--- src/rtl/boot_loader.sv ---
// boot_loader: receives a boot image over a valid/ready byte stream and writes
// it into memory while holding the CPU in reset, then releases the CPU.
//
// Stream format: addr lo, addr hi, len lo, len hi, then len payload bytes.
// After the final memory write, CPU_R stays high for HOLD_CYCLES more cycles,
// then the loader parks in ST_DONE (CPU_R=0, DONE=1) until R.
//
// Ports:
//   CLK       in   1  clock, all state changes on the rising edge
//   R         in   1  synchronous active-high reset
//   IN_VALID  in   1  upstream byte valid
//   IN_DATA   in   8  upstream byte
//   IN_READY  out  1  loader accepts a byte this cycle
//   ADDR      out 16  memory write address
//   DATA      out  8  memory write data
//   WE        out  1  memory write enable, one cycle per payload byte
//   CPU_R     out  1  CPU reset; high while the loader owns memory
//   DONE      out  1  load complete and CPU released
module boot_loader #(
    parameter int unsigned HOLD_CYCLES = 2
) (
    input  logic        CLK,
    input  logic        R,
    input  logic        IN_VALID,
    input  logic [7:0]  IN_DATA,
    output logic        IN_READY,
    output logic [15:0] ADDR,
    output logic [7:0]  DATA,
    output logic        WE,
    output logic        CPU_R,
    output logic        DONE
);

    localparam int unsigned AW = 16;
    localparam int unsigned DW = 8;
    localparam int unsigned HW = (HOLD_CYCLES > 0) ? $clog2(HOLD_CYCLES + 1) : 1;

    typedef enum logic [2:0] {
        ST_ADDR_LO,
        ST_ADDR_HI,
        ST_LEN_LO,
        ST_LEN_HI,
        ST_DATA,
        ST_HOLD,
        ST_DONE
    } state_t;

    state_t          r_state;
    logic [AW-1:0]   r_ptr;
    logic [AW-1:0]   r_cnt;
    logic [HW-1:0]   r_hold_cnt;
    logic            r_in_ready;
    logic [AW-1:0]   r_addr;
    logic [DW-1:0]   r_data;
    logic            r_we;
    logic            r_cpu_r;
    logic            r_done;

    logic            w_hs;
    logic [AW-1:0]   w_len;

    // r_in_ready is only high in the parsing states, so it also gates HOLD/DONE
    assign w_hs  = IN_VALID && r_in_ready;
    assign w_len = {IN_DATA, r_cnt[7:0]};

    // Parser / writer FSM. IN_READY is registered from the next state, so it
    // drops in the same cycle the final byte's write is presented.
    always_ff @(posedge CLK) begin
        if (R) begin
            r_state    <= ST_ADDR_LO;
            r_ptr      <= '0;
            r_cnt      <= '0;
            r_hold_cnt <= '0;
            r_in_ready <= 1'b0;
            r_addr     <= '0;
            r_data     <= '0;
            r_we       <= 1'b0;
            r_cpu_r    <= 1'b1;
            r_done     <= 1'b0;
        end else begin
            r_we <= 1'b0;
            case (r_state)
                ST_ADDR_LO: begin
                    r_in_ready <= 1'b1;
                    if (w_hs) begin
                        r_ptr[7:0] <= IN_DATA;
                        r_state    <= ST_ADDR_HI;
                    end
                end
                ST_ADDR_HI: begin
                    r_in_ready <= 1'b1;
                    if (w_hs) begin
                        r_ptr[15:8] <= IN_DATA;
                        r_state     <= ST_LEN_LO;
                    end
                end
                ST_LEN_LO: begin
                    r_in_ready <= 1'b1;
                    if (w_hs) begin
                        r_cnt[7:0] <= IN_DATA;
                        r_state    <= ST_LEN_HI;
                    end
                end
                ST_LEN_HI: begin
                    r_in_ready <= 1'b1;
                    if (w_hs) begin
                        r_cnt <= w_len;
                        // Empty image: skip straight to the hold phase
                        if (w_len == '0) begin
                            r_state    <= ST_HOLD;
                            r_in_ready <= 1'b0;
                            r_hold_cnt <= '0;
                        end else begin
                            r_state <= ST_DATA;
                        end
                    end
                end
                ST_DATA: begin
                    r_in_ready <= 1'b1;
                    if (w_hs) begin
                        r_addr <= r_ptr;
                        r_data <= IN_DATA;
                        r_we   <= 1'b1;
                        r_ptr  <= r_ptr + AW'(1);
                        r_cnt  <= r_cnt - AW'(1);
                        if (r_cnt == AW'(1)) begin
                            r_state    <= ST_HOLD;
                            r_in_ready <= 1'b0;
                            r_hold_cnt <= '0;
                        end
                    end
                end
                ST_HOLD: begin
                    // The cycle carrying the last WE is not a hold cycle; the
                    // HOLD_CYCLES cycles after it are, then CPU_R drops.
                    r_in_ready <= 1'b0;
                    if (r_hold_cnt == HW'(HOLD_CYCLES)) begin
                        r_state <= ST_DONE;
                        r_cpu_r <= 1'b0;
                        r_done  <= 1'b1;
                    end else begin
                        r_hold_cnt <= r_hold_cnt + HW'(1);
                    end
                end
                ST_DONE: begin
                    r_in_ready <= 1'b0;
                    r_cpu_r    <= 1'b0;
                    r_done     <= 1'b1;
                end
                default: begin
                    r_state    <= ST_ADDR_LO;
                    r_in_ready <= 1'b0;
                end
            endcase
        end
    end

    assign IN_READY = r_in_ready;
    assign ADDR     = r_addr;
    assign DATA     = r_data;
    assign WE       = r_we;
    assign CPU_R    = r_cpu_r;
    assign DONE     = r_done;

endmodule

--- config.mk ---
export PLATFORM = asap7
export DESIGN_NAME = boot_loader
export DESIGN_NICKNAME = d
export VERILOG_FILES = /design/src/rtl/boot_loader.sv
export SDC_FILE = /design/constraint.sdc
export NUM_CORES = 1
export LEC_CHECK = 0
export BUFFER_PORTS_ARGS = -buffer_cell BUFx2_ASAP7_75t_R
export CORE_UTILIZATION = 51
export CORNER = TC
export CTS_BUF_LIST = BUFx8_ASAP7_75t_R
export DETAILED_ROUTE_END_ITERATION = 6
export MAX_ROUTING_LAYER = M5
export PLACE_DENSITY = 0.84
export SETUP_SLACK_MARGIN = 2.0
export SLEW_MARGIN = 15
export SYNTH_ARGS = -nofsm -noshare
export SYNTH_HDL_FRONTEND = slang
export SYNTH_SLANG_ARGS = --single-unit
--- constraint.sdc ---
# times in ps, capacitances in fF
create_clock -name CLK -period 720 [get_ports CLK]
set_input_delay 72 -clock CLK [delete_from_list [all_inputs] [get_ports CLK]]
set_output_delay 72 -clock CLK [all_outputs]
set_load 2 [all_outputs]
==> results of run 1 <==
cell usage in the layout (no fill, tap or decap), types with 19 or more instances in the layout:
| cell type | netlist | final |
|---|---|---|
| OR3x1_ASAP7_75t_R | 26 | 26 |
| NAND2x1_ASAP7_75t_R | 28 | 28 |
| BUFx2_ASAP7_75t_R | 26 | 38 |
| OA211x2_ASAP7_75t_R | 31 | 31 |
| NOR2x1_ASAP7_75t_R | 19 | 19 |
| AO21x1_ASAP7_75t_R | 62 | 62 |
| OA21x2_ASAP7_75t_R | 22 | 22 |
| DFFHQNx1_ASAP7_75t_R | 65 | 65 |
| INVx1_ASAP7_75t_R | 52 | 54 |
flip-flops by register name (all words and copies together), names as in the netlist:
register,count
CPU_R,1
r_ptr,16
r_cnt,16
DATA,8
ADDR,16
DONE,1
IN_READY,1
WE,1
r_state,3
r_hold_cnt,2
layer usage:
layer / part of all wire / routed length, um / vias up / global-route usage
M1: - / - / 1591 / -
M2: 0.37 / 385 / 2107 / 0.205
M3: 0.48 / 499 / 295 / 0.175
M4: 0.12 / 125 / 43 / 0.0250
M5: 0.030 / 31 / 0 / 0.0278
M6: 0 / 0 / 0 / -
M7: 0 / 0 / - / -
power by group through the flow:
| stage | logic [mW] | registers [mW] | clock network, mW |
|---|---|---|---|
| detailed placement | 0.0178 | 0.115 | 0 |
| floorplan | 0.0150 | 0.114 | 0 |
| finish | 0.0178 | 0.111 | 0.0918 |
| CTS | 0.0178 | 0.111 | 0.0925 |
| global placement | 0.0176 | 0.115 | 0 |
| global route | 0.0187 | 0.111 | 0.0961 |
stage by stage:
stage	hold WS [ps]	instance area, sq um	worst slack [ps]
2_1_floorplan	52.0	52.7	413
3_3_place_gp	53.4	55.9	300
3_5_place_dp	53.7	55.9	290
4_1_cts	53.8	58.0	290
5_1_grt	53.6	58.0	270
6_report	53.0	58.0	285
cell families after synthesis:
kind of cell | count (synthesis)
xor+xnor | 3
simple gates | 135
compound gates | 157
flops | 65
buf+inv | 78
final cells by class:
type                            count  area, sq um
Clock inverter                      7        0.583
Inverter                           52         2.27
Timing Repair Buffer               40         2.95
Sequential cell                    65         19.0
Fill cell                         512         42.9
Clock buffer                        9         1.57
Tap cell                           74         2.16
Multi-Input combinational cell    295         29.5
final timing paths:
path,end,cells past startpoint
min reg2reg,DONE$_SDFFE_PP0P_,1
max,r_cnt[9]$_SDFFE_PP0P_,5
min,DONE$_SDFFE_PP0P_,1
max reg2reg,r_cnt[9]$_SDFFE_PP0P_,5
critical path: stages, from the launching register on:
cell and delay (ps):
DFFHQNx1_ASAP7_75t_R 93, NAND2x1_ASAP7_75t_R 58, OR2x2_ASAP7_75t_R 101, AOI21x1_ASAP7_75t_R 84, OA211x2_ASAP7_75t_R 67, OA21x2_ASAP7_75t_R 24
==> metrics.md, run 1 <==
| Metric | Value |
|---|---|
| Worst setup EP type | `flip-flop` |
| Worst R2R Setup Slack | `285 ps` |
| Iteration count of the initial detailed-routing pass | `4` |
| # rows | `37` |
| Compound-Gate Fraction of Synth Area | `0.316` |
| Sequential share of the synthesized area | `0.360` |
| Vert. Die Dim | `12.2 um` |
| Worst-case clock skew | `2.97 ps` |
| Worst skew pair latency | `53 ps` |
| Run status | `finished, final reports clean` |
| Count of pins over their slew limit | `0` |
| Largest driver fanout on the critical path | `46` |
| Routed WL | `1.04 mm` |
| Fin. Hold Viols | `0` |
| Total number of yosys warnings | `1` |
| Kind of start point of the critical path | `flip-flop` |
| Origin of the worst min-delay path | `DONE$_SDFFE_PP0P_` |
| Congestion Overflow GR | `0` |
| Portion of total power attributed to sequential cells | `0.504` |
| Final standard cell count with taps included and fillers excluded | `542` |
| Post-synth design cell area | `52.7 sq um` |
| Synth cell types | `28` |
| Floorplan core area | `101 sq um` |
| Share of post-route cells with drive strength above 1 | `0.291` |
| Maximum clock path buffer count | `2` |
| Proportion of power drawn by combinational gates | `0.081` |
| Vias in the first global route | `3763` |
| Worst min-delay path category | `reg -> reg` |
| Net count of the mapped netlist | `449` |
| Via-to-Cell Ratio | `7.45` |
| Maximum number of pins on one net before global-route repair | `50` |
| Cts repair resizes | `0` |
| Global-route wire length before repair | `1.74 mm` |
| Worst supply voltage drop on vdd | `2.12 mV` |
| Total of buffers placed on input and output ports | `38` |
| Post-Syn Instances | `438` |
| P_int | `0.163 mW` |
| Clock tree root buffer cell | `BUFx8_ASAP7_75t_R` |
| CTS tree | `done` |
| RSZ-0062 raised after global routing | `no` |
| Detailed-placement wirelength estimate | `723 um` |
| Clock-pin slew on the worst setup and hold paths | `15 ps` |
| Diode count | `0` |
| Count of routing violations after the opening detailed-route iteration | `185` |
| RD Place Congestion | `0.580` |
| Dominant cells by area after synthesis | `DFFHQNx1_ASAP7_75t_R 36%, AO21x1_ASAP7_75t_R 10%, OA211x2_ASAP7_75t_R 6.9%` |
| Switching power of the nets | `0.0578 mW` |
| Crit Reg-Reg Startpoint | `r_state[0]$_SDFFE_PP0P_` |
| Worst slew margin relative to its limit | `0.448` |
| Routed length per placed instance | `1.92 um` |
| Part of the total power dissipated in the clock network | `0.415` |
| Post-CTS Setup Repair Bufs | `0` |
| Cell type with the largest total area after synthesis | `DFFHQNx1_ASAP7_75t_R` |
| Share of the synthesized area in the top cell type | `0.360` |
| Depth of the CTS H-tree | `3` |
| Launching instance or port of the critical path | `r_state[0]$_SDFFE_PP0P_` |
| Syn-to-layout area delta | `10.2%` |
| Share of the synthesized netlist area taken by xor and xnor gates | `0.00914` |
| Basic-gate share of the synthesized area counting and, or, nand and nor cells | `0.235` |
| Number of buffers inserted during clock tree synthesis | `9` |
| Number of setup violations in the final report | `0` |
| Post-CTS Hold Fix Bufs | `0` |
| Number of sinks driven by the clock tree | `65` |
| I/O pin count | `39` |
| Final Power | `0.221 mW` |
| Max Clock Freq | `2300 MHz` |
| Total number of vias | `4036` |
| Tightest Pin Transition | `177 ps` |
| Combinational family with the most area after synthesis | `compound AO/OA/AOI/OAI gates` |
| Number of maximum-capacitance violations | `0` |
| Net switching share of the total power | `0.262` |
| Cell with the most instances after synthesis | `DFFHQNx1_ASAP7_75t_R` |
| Leakage | `56.8 nW` |
| Worst path arrival time | `486 ps` |
| Power density of the placed cells | `3810 mW/mm^2` |
| Post-layout nets | `474` |
| Worst Path Required | `771 ps` |
| Adder and majority cell fraction of the synthesized area | `0` |
| Utilization after layout | `0.575` |
| Die ar. | `148 sq um` |
| Flip-flop and latch count after synthesis | `65` |
| Kind of critical path | `reg -> reg` |
| Shortest clock period the worst path allows after layout | `435 ps` |
| Width of the die | `12.2 um` |
| Proportion of synthesized flip-flops having asynchronous set or reset | `0` |
| Residual DRC count | `0` |
| Flip-flop cell with the highest count after synthesis | `DFFHQNx1_ASAP7_75t_R` |
| Final total negative setup slack | `0 ps` |
| Number of nets with antenna violations after detailed routing | `0` |
| Synth cell count leaders | `65 x DFFHQNx1_ASAP7_75t_R, 62 x AO21x1_ASAP7_75t_R, 52 x INVx1_ASAP7_75t_R` |
| Number of cells after detailed placement | `526` |
| Initial Utilization | `0.522` |
| Tcrit/Tclk final | `0.604` |
| Global router's overall resource usage | `0.115` |
| Post-synthesis average cell area | `0.120 sq um` |
Note: power is estimated with default switching activity, not from simulation.
==> run 2: changes to the inputs <==
PLACE_DENSITY = 0.87   (was 0.84)
clock period = 400 ps   (was 720 ps; I/O delays follow)
==> metrics.md, run 2 (synthesis gave the netlist of run 1 again) <==
| Metric | Value |
|---|---|
| Run status | `finished, final reports clean` |
| Portion of total power attributed to sequential cells | `0.482 (-0.022)` |
| Final standard cell count with taps included and fillers excluded | `549 (+1.3%)` |
| Leading cell types in the layout, fill and taps excluded | `65 x DFFHQNx1_ASAP7_75t_R, 62 x AO21x1_ASAP7_75t_R, 52 x INVx1_ASAP7_75t_R` |
| Wire length on M4 | `101 um (-19%)` |
| RSZ-0062 raised after global routing | `no` |
| WL M2 | `397 um (+3.1%)` |
| Post-layout nets | `481 (+1.5%)` |
| Die ar. | `148 sq um (unchanged)` |
| Number of sinks driven by the clock tree | `65 (unchanged)` |
| # rows | `37 (unchanged)` |
| Placed Instance Area | `56.6 sq um (+1.3%)` |
| CP endpoint | `r_cnt[9]$_SDFFE_PP0P_` |
| Post-CTS Hold Fix Bufs | `0 (unchanged)` |
| Initial Utilization | `0.522 (unchanged)` |
| Number of cells after detailed placement | `533 (+1.3%)` |
| Maximum cell stage delay along the critical path | `77 ps (-23 ps)` |
| Number of cell instances on the worst register-to-register path | `5 (unchanged)` |
| Worst supply voltage drop on vdd | `3.95 mV (+86%)` |
| Routed WL | `1.04 mm (+0.29%)` |
| Leakage | `58.8 nW (+3.5%)` |
| Congestion Overflow GR | `0 (unchanged)` |
| Iteration count of the initial detailed-routing pass | `3 (-1)` |
| RD Place Congestion | `0.597 (+3.0%)` |
| Design Area, Final | `59.0 sq um (+1.7%)` |
| Number of buffers inserted during clock tree synthesis | `9 (unchanged)` |
| Clock-pin slew on the worst setup and hold paths | `16 ps (about the same)` |
| Total number of vias | `4029 (-0.17%)` |
| Kind of critical path | `reg -> reg` |
| CTS tree | `done` |
| Most common library cell in the layout ignoring fill and taps | `DFFHQNx1_ASAP7_75t_R` |
| Clock tree root buffer cell | `BUFx8_ASAP7_75t_R` |
| Cts repair resizes | `0 (unchanged)` |
| Top layer reached by signal wires | `M5` |
| M3 WL post-DR | `520 um (+4.2%)` |
| Vias in the first global route | `3711 (-1.4%)` |
| Worst path arrival time | `393 ps (-92 ps)` |
| I/O pin count | `39 (unchanged)` |
| Worst setup EP type | `flip-flop` |
| Tcrit/Tclk final | `0.861 (+0.257)` |
| Library cell contributing the largest single delay on the critical path | `DFFHQNx1_ASAP7_75t_R` |
| Net switching share of the total power | `0.253 (-0.00878)` |
| Kind of start point of the critical path | `flip-flop` |
| Count of routing violations after the opening detailed-route iteration | `207 (+12%)` |
| Routed length per placed instance | `1.90 um (-0.99%)` |
| Max Clock Freq | `2900 MHz (+26%)` |
| Switching power of the nets | `0.105 mW (+81%)` |
| Power density of the placed cells | `7020 mW/mm^2 (+84%)` |
| Worst-case clock skew | `2.95 ps (-0.0115 ps)` |
| Depth of the CTS H-tree | `3 (unchanged)` |
| Part of the total power dissipated in the clock network | `0.436 (+0.021)` |
| Detailed-placement wirelength estimate | `740 um (+2.4%)` |
| Global router's overall resource usage | `0.114 (-0.00113)` |
| Worst Path Required | `449 ps (-322 ps)` |
| Tightest Pin Transition | `110 ps (-66.7 ps)` |
| Worst R2R Setup Slack | `56 ps (-229 ps)` |
| Residual DRC count | `0 (unchanged)` |
| Width of the die | `12.2 um (unchanged)` |
| Maximum clock path buffer count | `2 (unchanged)` |
| Worst r2r dst | `r_cnt[9]$_SDFFE_PP0P_` |
| Number of nets with antenna violations after detailed routing | `0 (unchanged)` |
| P_int | `0.309 mW (+90%)` |
| Diode count | `0 (unchanged)` |
| Worst skew pair latency | `54 ps (about the same)` |
| Final total negative setup slack | `0 ps (unchanged)` |
| Proportion of power drawn by combinational gates | `0.082 (about the same)` |
| Launching instance or port of the critical path | `r_state[1]$_SDFFE_PP0P_` |
| Total of buffers placed on input and output ports | `38 (unchanged)` |
| Maximum number of pins on one net before global-route repair | `51 (+2.0%)` |
| Number of maximum-capacitance violations | `0 (unchanged)` |
| Worst slew margin relative to its limit | `0.656 (+0.209)` |
| Worst min-delay path category | `in -> reg` |
| Critical path cell sequence | `NAND2x1 -> OR2x2 -> AOI21x1 -> OA211x2 -> OA21x2` |
| Crit Reg-Reg Startpoint | `r_state[1]$_SDFFE_PP0P_` |
| Syn-to-layout area delta | `12.0%` |
| Share of post-route cells with drive strength above 1 | `0.305 (+0.0147)` |
| Global-route wire length before repair | `1.72 mm (-1.3%)` |
| Via-to-Cell Ratio | `7.34 (-1.4%)` |
| Vert. Die Dim | `12.2 um (unchanged)` |
| Largest driver fanout on the critical path | `20 (-57%)` |
| Shortest clock period the worst path allows after layout | `344 ps (-90.5 ps)` |
| Post-CTS Setup Repair Bufs | `0 (unchanged)` |
| Number of setup violations in the final report | `0 (unchanged)` |
| Floorplan core area | `101 sq um (unchanged)` |
| Fin. Hold Viols | `0 (unchanged)` |
| Count of pins over their slew limit | `0 (unchanged)` |
run 2: area by class of cell:
| class | count | area, sq um |
|---|---|---|
| clock buffers | 11 | 1.92 |
| clock inverters | 5 | 0.467 |
| fillers | 534 | 41.9 |
| inverters | 52 | 2.27 |
| multi-input cells | 295 | 29.5 |
| flip-flops and latches | 65 | 19.0 |
| well taps | 74 | 2.16 |
| repair buffers | 47 | 3.67 |
run 2: worst min-delay path by stage:
| stage | from | endpoint | slack (ps) | depth (start not counted) |
|---|---|---|---|---|
| 4_1_cts | IN_DATA[6] | DATA[6]$_SDFFE_PP0P_ | 24 | 2 |
| 3_3_place_gp | DONE$_SDFFE_PP0P_ | DONE$_SDFFE_PP0P_ | 54 | 1 |
| 5_1_grt | IN_DATA[6] | DATA[6]$_SDFFE_PP0P_ | 23 | 2 |
| 3_5_place_dp | DONE$_SDFFE_PP0P_ | DONE$_SDFFE_PP0P_ | 54 | 1 |
| 2_1_floorplan | DONE$_SDFFE_PP0P_ | DONE$_SDFFE_PP0P_ | 52 | 1 |
| 6_report | IN_DATA[6] | DATA[6]$_SDFFE_PP0P_ | 24 | 2 |
run 2: through the flow:
stage                     hold WS [ps]  utilization  total power, mW  setup WS [ps]
after floorplan                   52.0            -            0.232           93.1
after global placement            53.6        0.561            0.239           64.9
after detailed placement          54.2        0.561            0.240           58.7
after CTS                         23.7        0.585            0.415           60.0
after global routing              22.7        0.585            0.423           46.1
final                             24.3        0.585            0.414           55.6
run 2: per-layer routing:
layer  track usage  vias to the layer above
M4          0.0266                       27
M7               -                        -
M6               -                        0
M3           0.177                      214
M2           0.199                     2183
M5          0.0242                        0
M1               -                     1605
run 2: power groups by stage:
stage	Combinational, mW	Sequential (mW)	Clock [mW]
6_report	0.0338	0.200	0.181
3_3_place_gp	0.0332	0.206	0
5_1_grt	0.0353	0.200	0.188
2_1_floorplan	0.0269	0.205	0
4_1_cts	0.0337	0.200	0.181
3_5_place_dp	0.0336	0.206	0
run 2: worst max-delay path: cells and delay by family, from the launching register on:
| kind | cells | cell delay [ps] |
|---|---|---|
| AO/OA/AOI/OAI | 3 | 148 |
| flip-flops | 1 | 77 |
| AND/OR/NAND/NOR | 2 | 109 |
==> run 3: changes to the inputs <==
ABC_AREA = 1   (was not set)
PLACE_DENSITY = 0.86   (was 0.87)
REMOVE_ABC_BUFFERS = 1   (was not set)
==> metrics.md, run 3 <==
| Metric | Value |
|---|---|
| Run status | `finished, final reports clean` |
| Worst setup EP type | `flip-flop` |
| Number of cells after detailed placement | `593 (+11%)` |
| Worst hold slack | `13.9 ps (-10.4 ps)` |
| Leading cell types in the layout, fill and taps excluded | `65 x DFFHQNx1_ASAP7_75t_R, 60 x INVx1_ASAP7_75t_R, 60 x OA21x2_ASAP7_75t_R` |
| Worst supply voltage drop on vdd | `5.30 mV (+34%)` |
| Routed length per placed instance | `1.76 um (-7.5%)` |
| Pre-CTS worst setup slack | `76.6 ps (+17.9 ps)` |
| Final Power | `0.875 mW (+110%)` |
| Kind of start point of the critical path | `flip-flop` |
| Library cell contributing the largest single delay on the critical path | `DFFHQNx1_ASAP7_75t_R` |
| Iteration count of the initial detailed-routing pass | `4 (+1)` |
| Number of maximum-capacitance violations | `0 (unchanged)` |
| Maximum cell stage delay along the critical path | `97 ps (+19 ps)` |
| Diode count | `0 (unchanged)` |
| Post-CTS Hold Fix Bufs | `0 (unchanged)` |
| Post-layout nets | `537 (+12%)` |
| Leakage | `60.5 nW (+2.8%)` |
| Share of the synthesized area in the top cell type | `0.324 (-0.0358)` |
| Wire length on M4 | `88 um (-13%)` |
| Sequential share of the synthesized area | `0.324 (-0.0358)` |
| Cts repair resizes | `0 (unchanged)` |
| Global-route wire length before repair | `1.79 mm (+4.2%)` |
| Final total negative setup slack | `0 ps (unchanged)` |
| Count of pins over their slew limit | `0 (unchanged)` |
| Maximum number of pins on one net before global-route repair | `35 (-31%)` |
| Critical path cell sequence | `NAND2x2 -> NOR2x2 -> INVx3 -> AOI21x1 -> NOR2x1 -> AND3x1 -> NOR2x1` |
| Maximum clock path buffer count | `2 (unchanged)` |
| Synth cell count leaders | `65 x DFFHQNx1_ASAP7_75t_R, 60 x INVx1_ASAP7_75t_R, 60 x OA21x2_ASAP7_75t_R` |
| Cell type with the largest total area after synthesis | `DFFHQNx1_ASAP7_75t_R` |
| Number of buffers inserted during clock tree synthesis | `9 (unchanged)` |
| Flip-flop and latch count after synthesis | `65 (unchanged)` |
| Floorplan core area | `112 sq um (+11%)` |
| Final setup margin | `72.8 ps (+17.3 ps)` |
| Post-synthesis average cell area | `0.119 sq um (-1.1%)` |
| Post-Syn Instances | `492 (+12%)` |
| Footprint of the multi-input gates | `34.5 sq um (+17%)` |
| Dominant cells by area after synthesis | `DFFHQNx1_ASAP7_75t_R 32%, OA21x2_ASAP7_75t_R 10%, AOI21x1_ASAP7_75t_R 8.6%` |
| Most frequent CP cell | `NOR2x1_ASAP7_75t_R` |
| Cell with the most instances after synthesis | `DFFHQNx1_ASAP7_75t_R` |
| Worst-case clock skew | `3.45 ps (+0.499 ps)` |
| Tcrit/Tclk final | `0.818 (-0.0432)` |
| Detailed-placement wirelength estimate | `784 um (+5.9%)` |
| Worst path arrival time | `372 ps (-21 ps)` |
| Width of the die | `12.7 um (+4.5%)` |
| Max Clock Freq | `3060 MHz (+5.3%)` |
| Vias in the first global route | `3942 (+6.2%)` |
| Total area of sequential cells | `19.0 sq um (unchanged)` |
| Depth of the CTS H-tree | `3 (unchanged)` |
| Congestion Overflow GR | `0 (unchanged)` |
| WL M2 | `405 um (+2.0%)` |
| Proportion of synthesized flip-flops having asynchronous set or reset | `0 (unchanged)` |
| Clock-pin slew on the worst setup and hold paths | `14 ps (-2 ps)` |
| Shortest clock period the worst path allows after layout | `327 ps (-17.3 ps)` |
| Worst skew pair latency | `53 ps (about the same)` |
| Number of setup violations in the final report | `0 (unchanged)` |
| Worst Path Required | `445 ps (-4 ps)` |
| Via-to-Cell Ratio | `6.89 (-6.0%)` |
| Die ar. | `161 sq um (+9.2%)` |
| Total number of yosys warnings | `1 (unchanged)` |
| Syn-to-layout area delta | `10.0%` |
| Flip-flop cell with the highest count after synthesis | `DFFHQNx1_ASAP7_75t_R` |
| Initial Utilization | `0.522 (about the same)` |
| Clock tree root buffer cell | `BUFx8_ASAP7_75t_R` |
| Number of sinks driven by the clock tree | `65 (unchanged)` |
| Most common library cell in the layout ignoring fill and taps | `DFFHQNx1_ASAP7_75t_R` |
| Count of routing violations after the opening detailed-route iteration | `62 (-70%)` |
| Share of post-route cells with drive strength above 1 | `0.315 (+0.00924)` |
| RD Place Congestion | `0.590 (-1.2%)` |
| Post-synth design cell area | `58.5 sq um (+11%)` |
| Vert. Die Dim | `12.7 um (+4.5%)` |
| Post-CTS Setup Repair Bufs | `0 (unchanged)` |
| Synth cell types | `33 (+18%)` |
| Kind of critical path | `reg -> reg` |
| I/O pin count | `39 (unchanged)` |
| Number of nets with antenna violations after detailed routing | `0 (unchanged)` |
| Delay-heaviest family, CP | `simple AND/OR/NAND/NOR gates` |
| Worst slew margin relative to its limit | `0.526 (-0.131)` |
| Power density of the placed cells | `13600 mW/mm^2 (+94%)` |
| Total of fill cells in the finished design | `568 (+6.4%)` |
| Final standard cell count with taps included and fillers excluded | `609 (+11%)` |
| CTS tree | `done` |
| RSZ-0062 raised after global routing | `no` |
| Routed WL | `1.07 mm (+2.6%)` |
| Largest driver fanout on the critical path | `26 (+30%)` |
| Buffers plus inverters on the worst setup path | `1 (+1)` |
| Fin. Hold Viols | `0 (unchanged)` |
| Global router's overall resource usage | `0.109 (-0.00529)` |
| Total number of vias | `4199 (+4.2%)` |
| # rows | `39 (+5.4%)` |
| Total of buffers placed on input and output ports | `38 (unchanged)` |
| Worst min-delay path category | `in -> reg` |
| Residual DRC count | `0 (unchanged)` |
| Tightest Pin Transition | `152 ps (+41.8 ps)` |
| M3 WL post-DR | `545 um (+4.8%)` |
==> run 3: cell types whose count changed after synthesis, sizes merged, moves of 15 or more <==
cell	delta
NAND2	+27
OA21	+38
AOI21	+26
AO21	-19
OA211	-28
NOR2	+35
OAI21	+15
INV	+17
OR3	-19
==> run 3: final cells by class <==
cell class	instances	share of cell area
Sequential cell	65	0.295
Timing Repair Buffer	42	0.0485
Tap cell	78	0.0353
Multi-Input combinational cell	339	0.536
Clock inverter	5	0.00544
Inverter	69	0.0501
Clock buffer	11	0.0299
==> run 3: through the flow <==
stage,utilization,instance area (sq um)
3_3_place_gp,0.554,62.1
2_1_floorplan,-,56.7
6_report,0.575,64.4
3_5_place_dp,0.554,62.1
5_1_grt,0.575,64.4
4_1_cts,0.575,64.4
==> run 3: path summary, 6_finish.rpt <==
check / slack (ps) / endpoint / from / cells past startpoint
worst min register to register: 53 / ADDR[15]$_SDFFE_PP0P_ / ADDR[15]$_SDFFE_PP0P_ / 1
worst max register to register: 73 / IN_READY$_SDFF_PP0_ / r_state[0]$_SDFFE_PP0P_ / 7
worst max-delay path: 73 / IN_READY$_SDFF_PP0_ / r_state[0]$_SDFFE_PP0P_ / 7
worst min-delay path: 14 / DATA[2]$_SDFFE_PP0P_ / IN_DATA[2] / 2
==> run 3: metal layers <==
| layer | track usage | part of all wire | vias up |
|---|---|---|---|
| M1 | - | - | 1674 |
| M2 | 0.182 | 0.38 | 2264 |
| M3 | 0.175 | 0.51 | 221 |
| M4 | 0.0251 | 0.082 | 40 |
| M5 | 0.0247 | 0.031 | 0 |
| M6 | - | 0 | 0 |
| M7 | - | 0 | - |
==> run 3: worst register-to-register path, stage delays in order (launching register included) <==
cell and delay [ps]:
DFFHQNx1_ASAP7_75t_R 97, NAND2x2_ASAP7_75t_R 42, NOR2x2_ASAP7_75t_R 24, INVx3_ASAP7_75t_R 46, AOI21x1_ASAP7_75t_R 42, NOR2x1_ASAP7_75t_R 26, AND3x1_ASAP7_75t_R 31, NOR2x1_ASAP7_75t_R 10
==> run 3: power breakdown <==
group          switching [mW]  internal [mW]  total (mW)
Sequential             0.0377          0.247       0.285
Combinational           0.255          0.164       0.419
Clock                  0.0744         0.0971       0.172
Total                   0.367          0.508       0.875
==> run 3: kinds of logic (layout without fill, tap and decap cells) <==
| logic type | count (synthesis) | after routing | share of synthesized area |
|---|---|---|---|
| flops | 65 | 65 | 0.324 |
| buf+inv | 88 | 127 | 0.0858 |
| xor+xnor | 3 | 3 | 0.00823 |
| simple gates | 161 | 161 | 0.266 |
| compound gates | 175 | 175 | 0.316 |
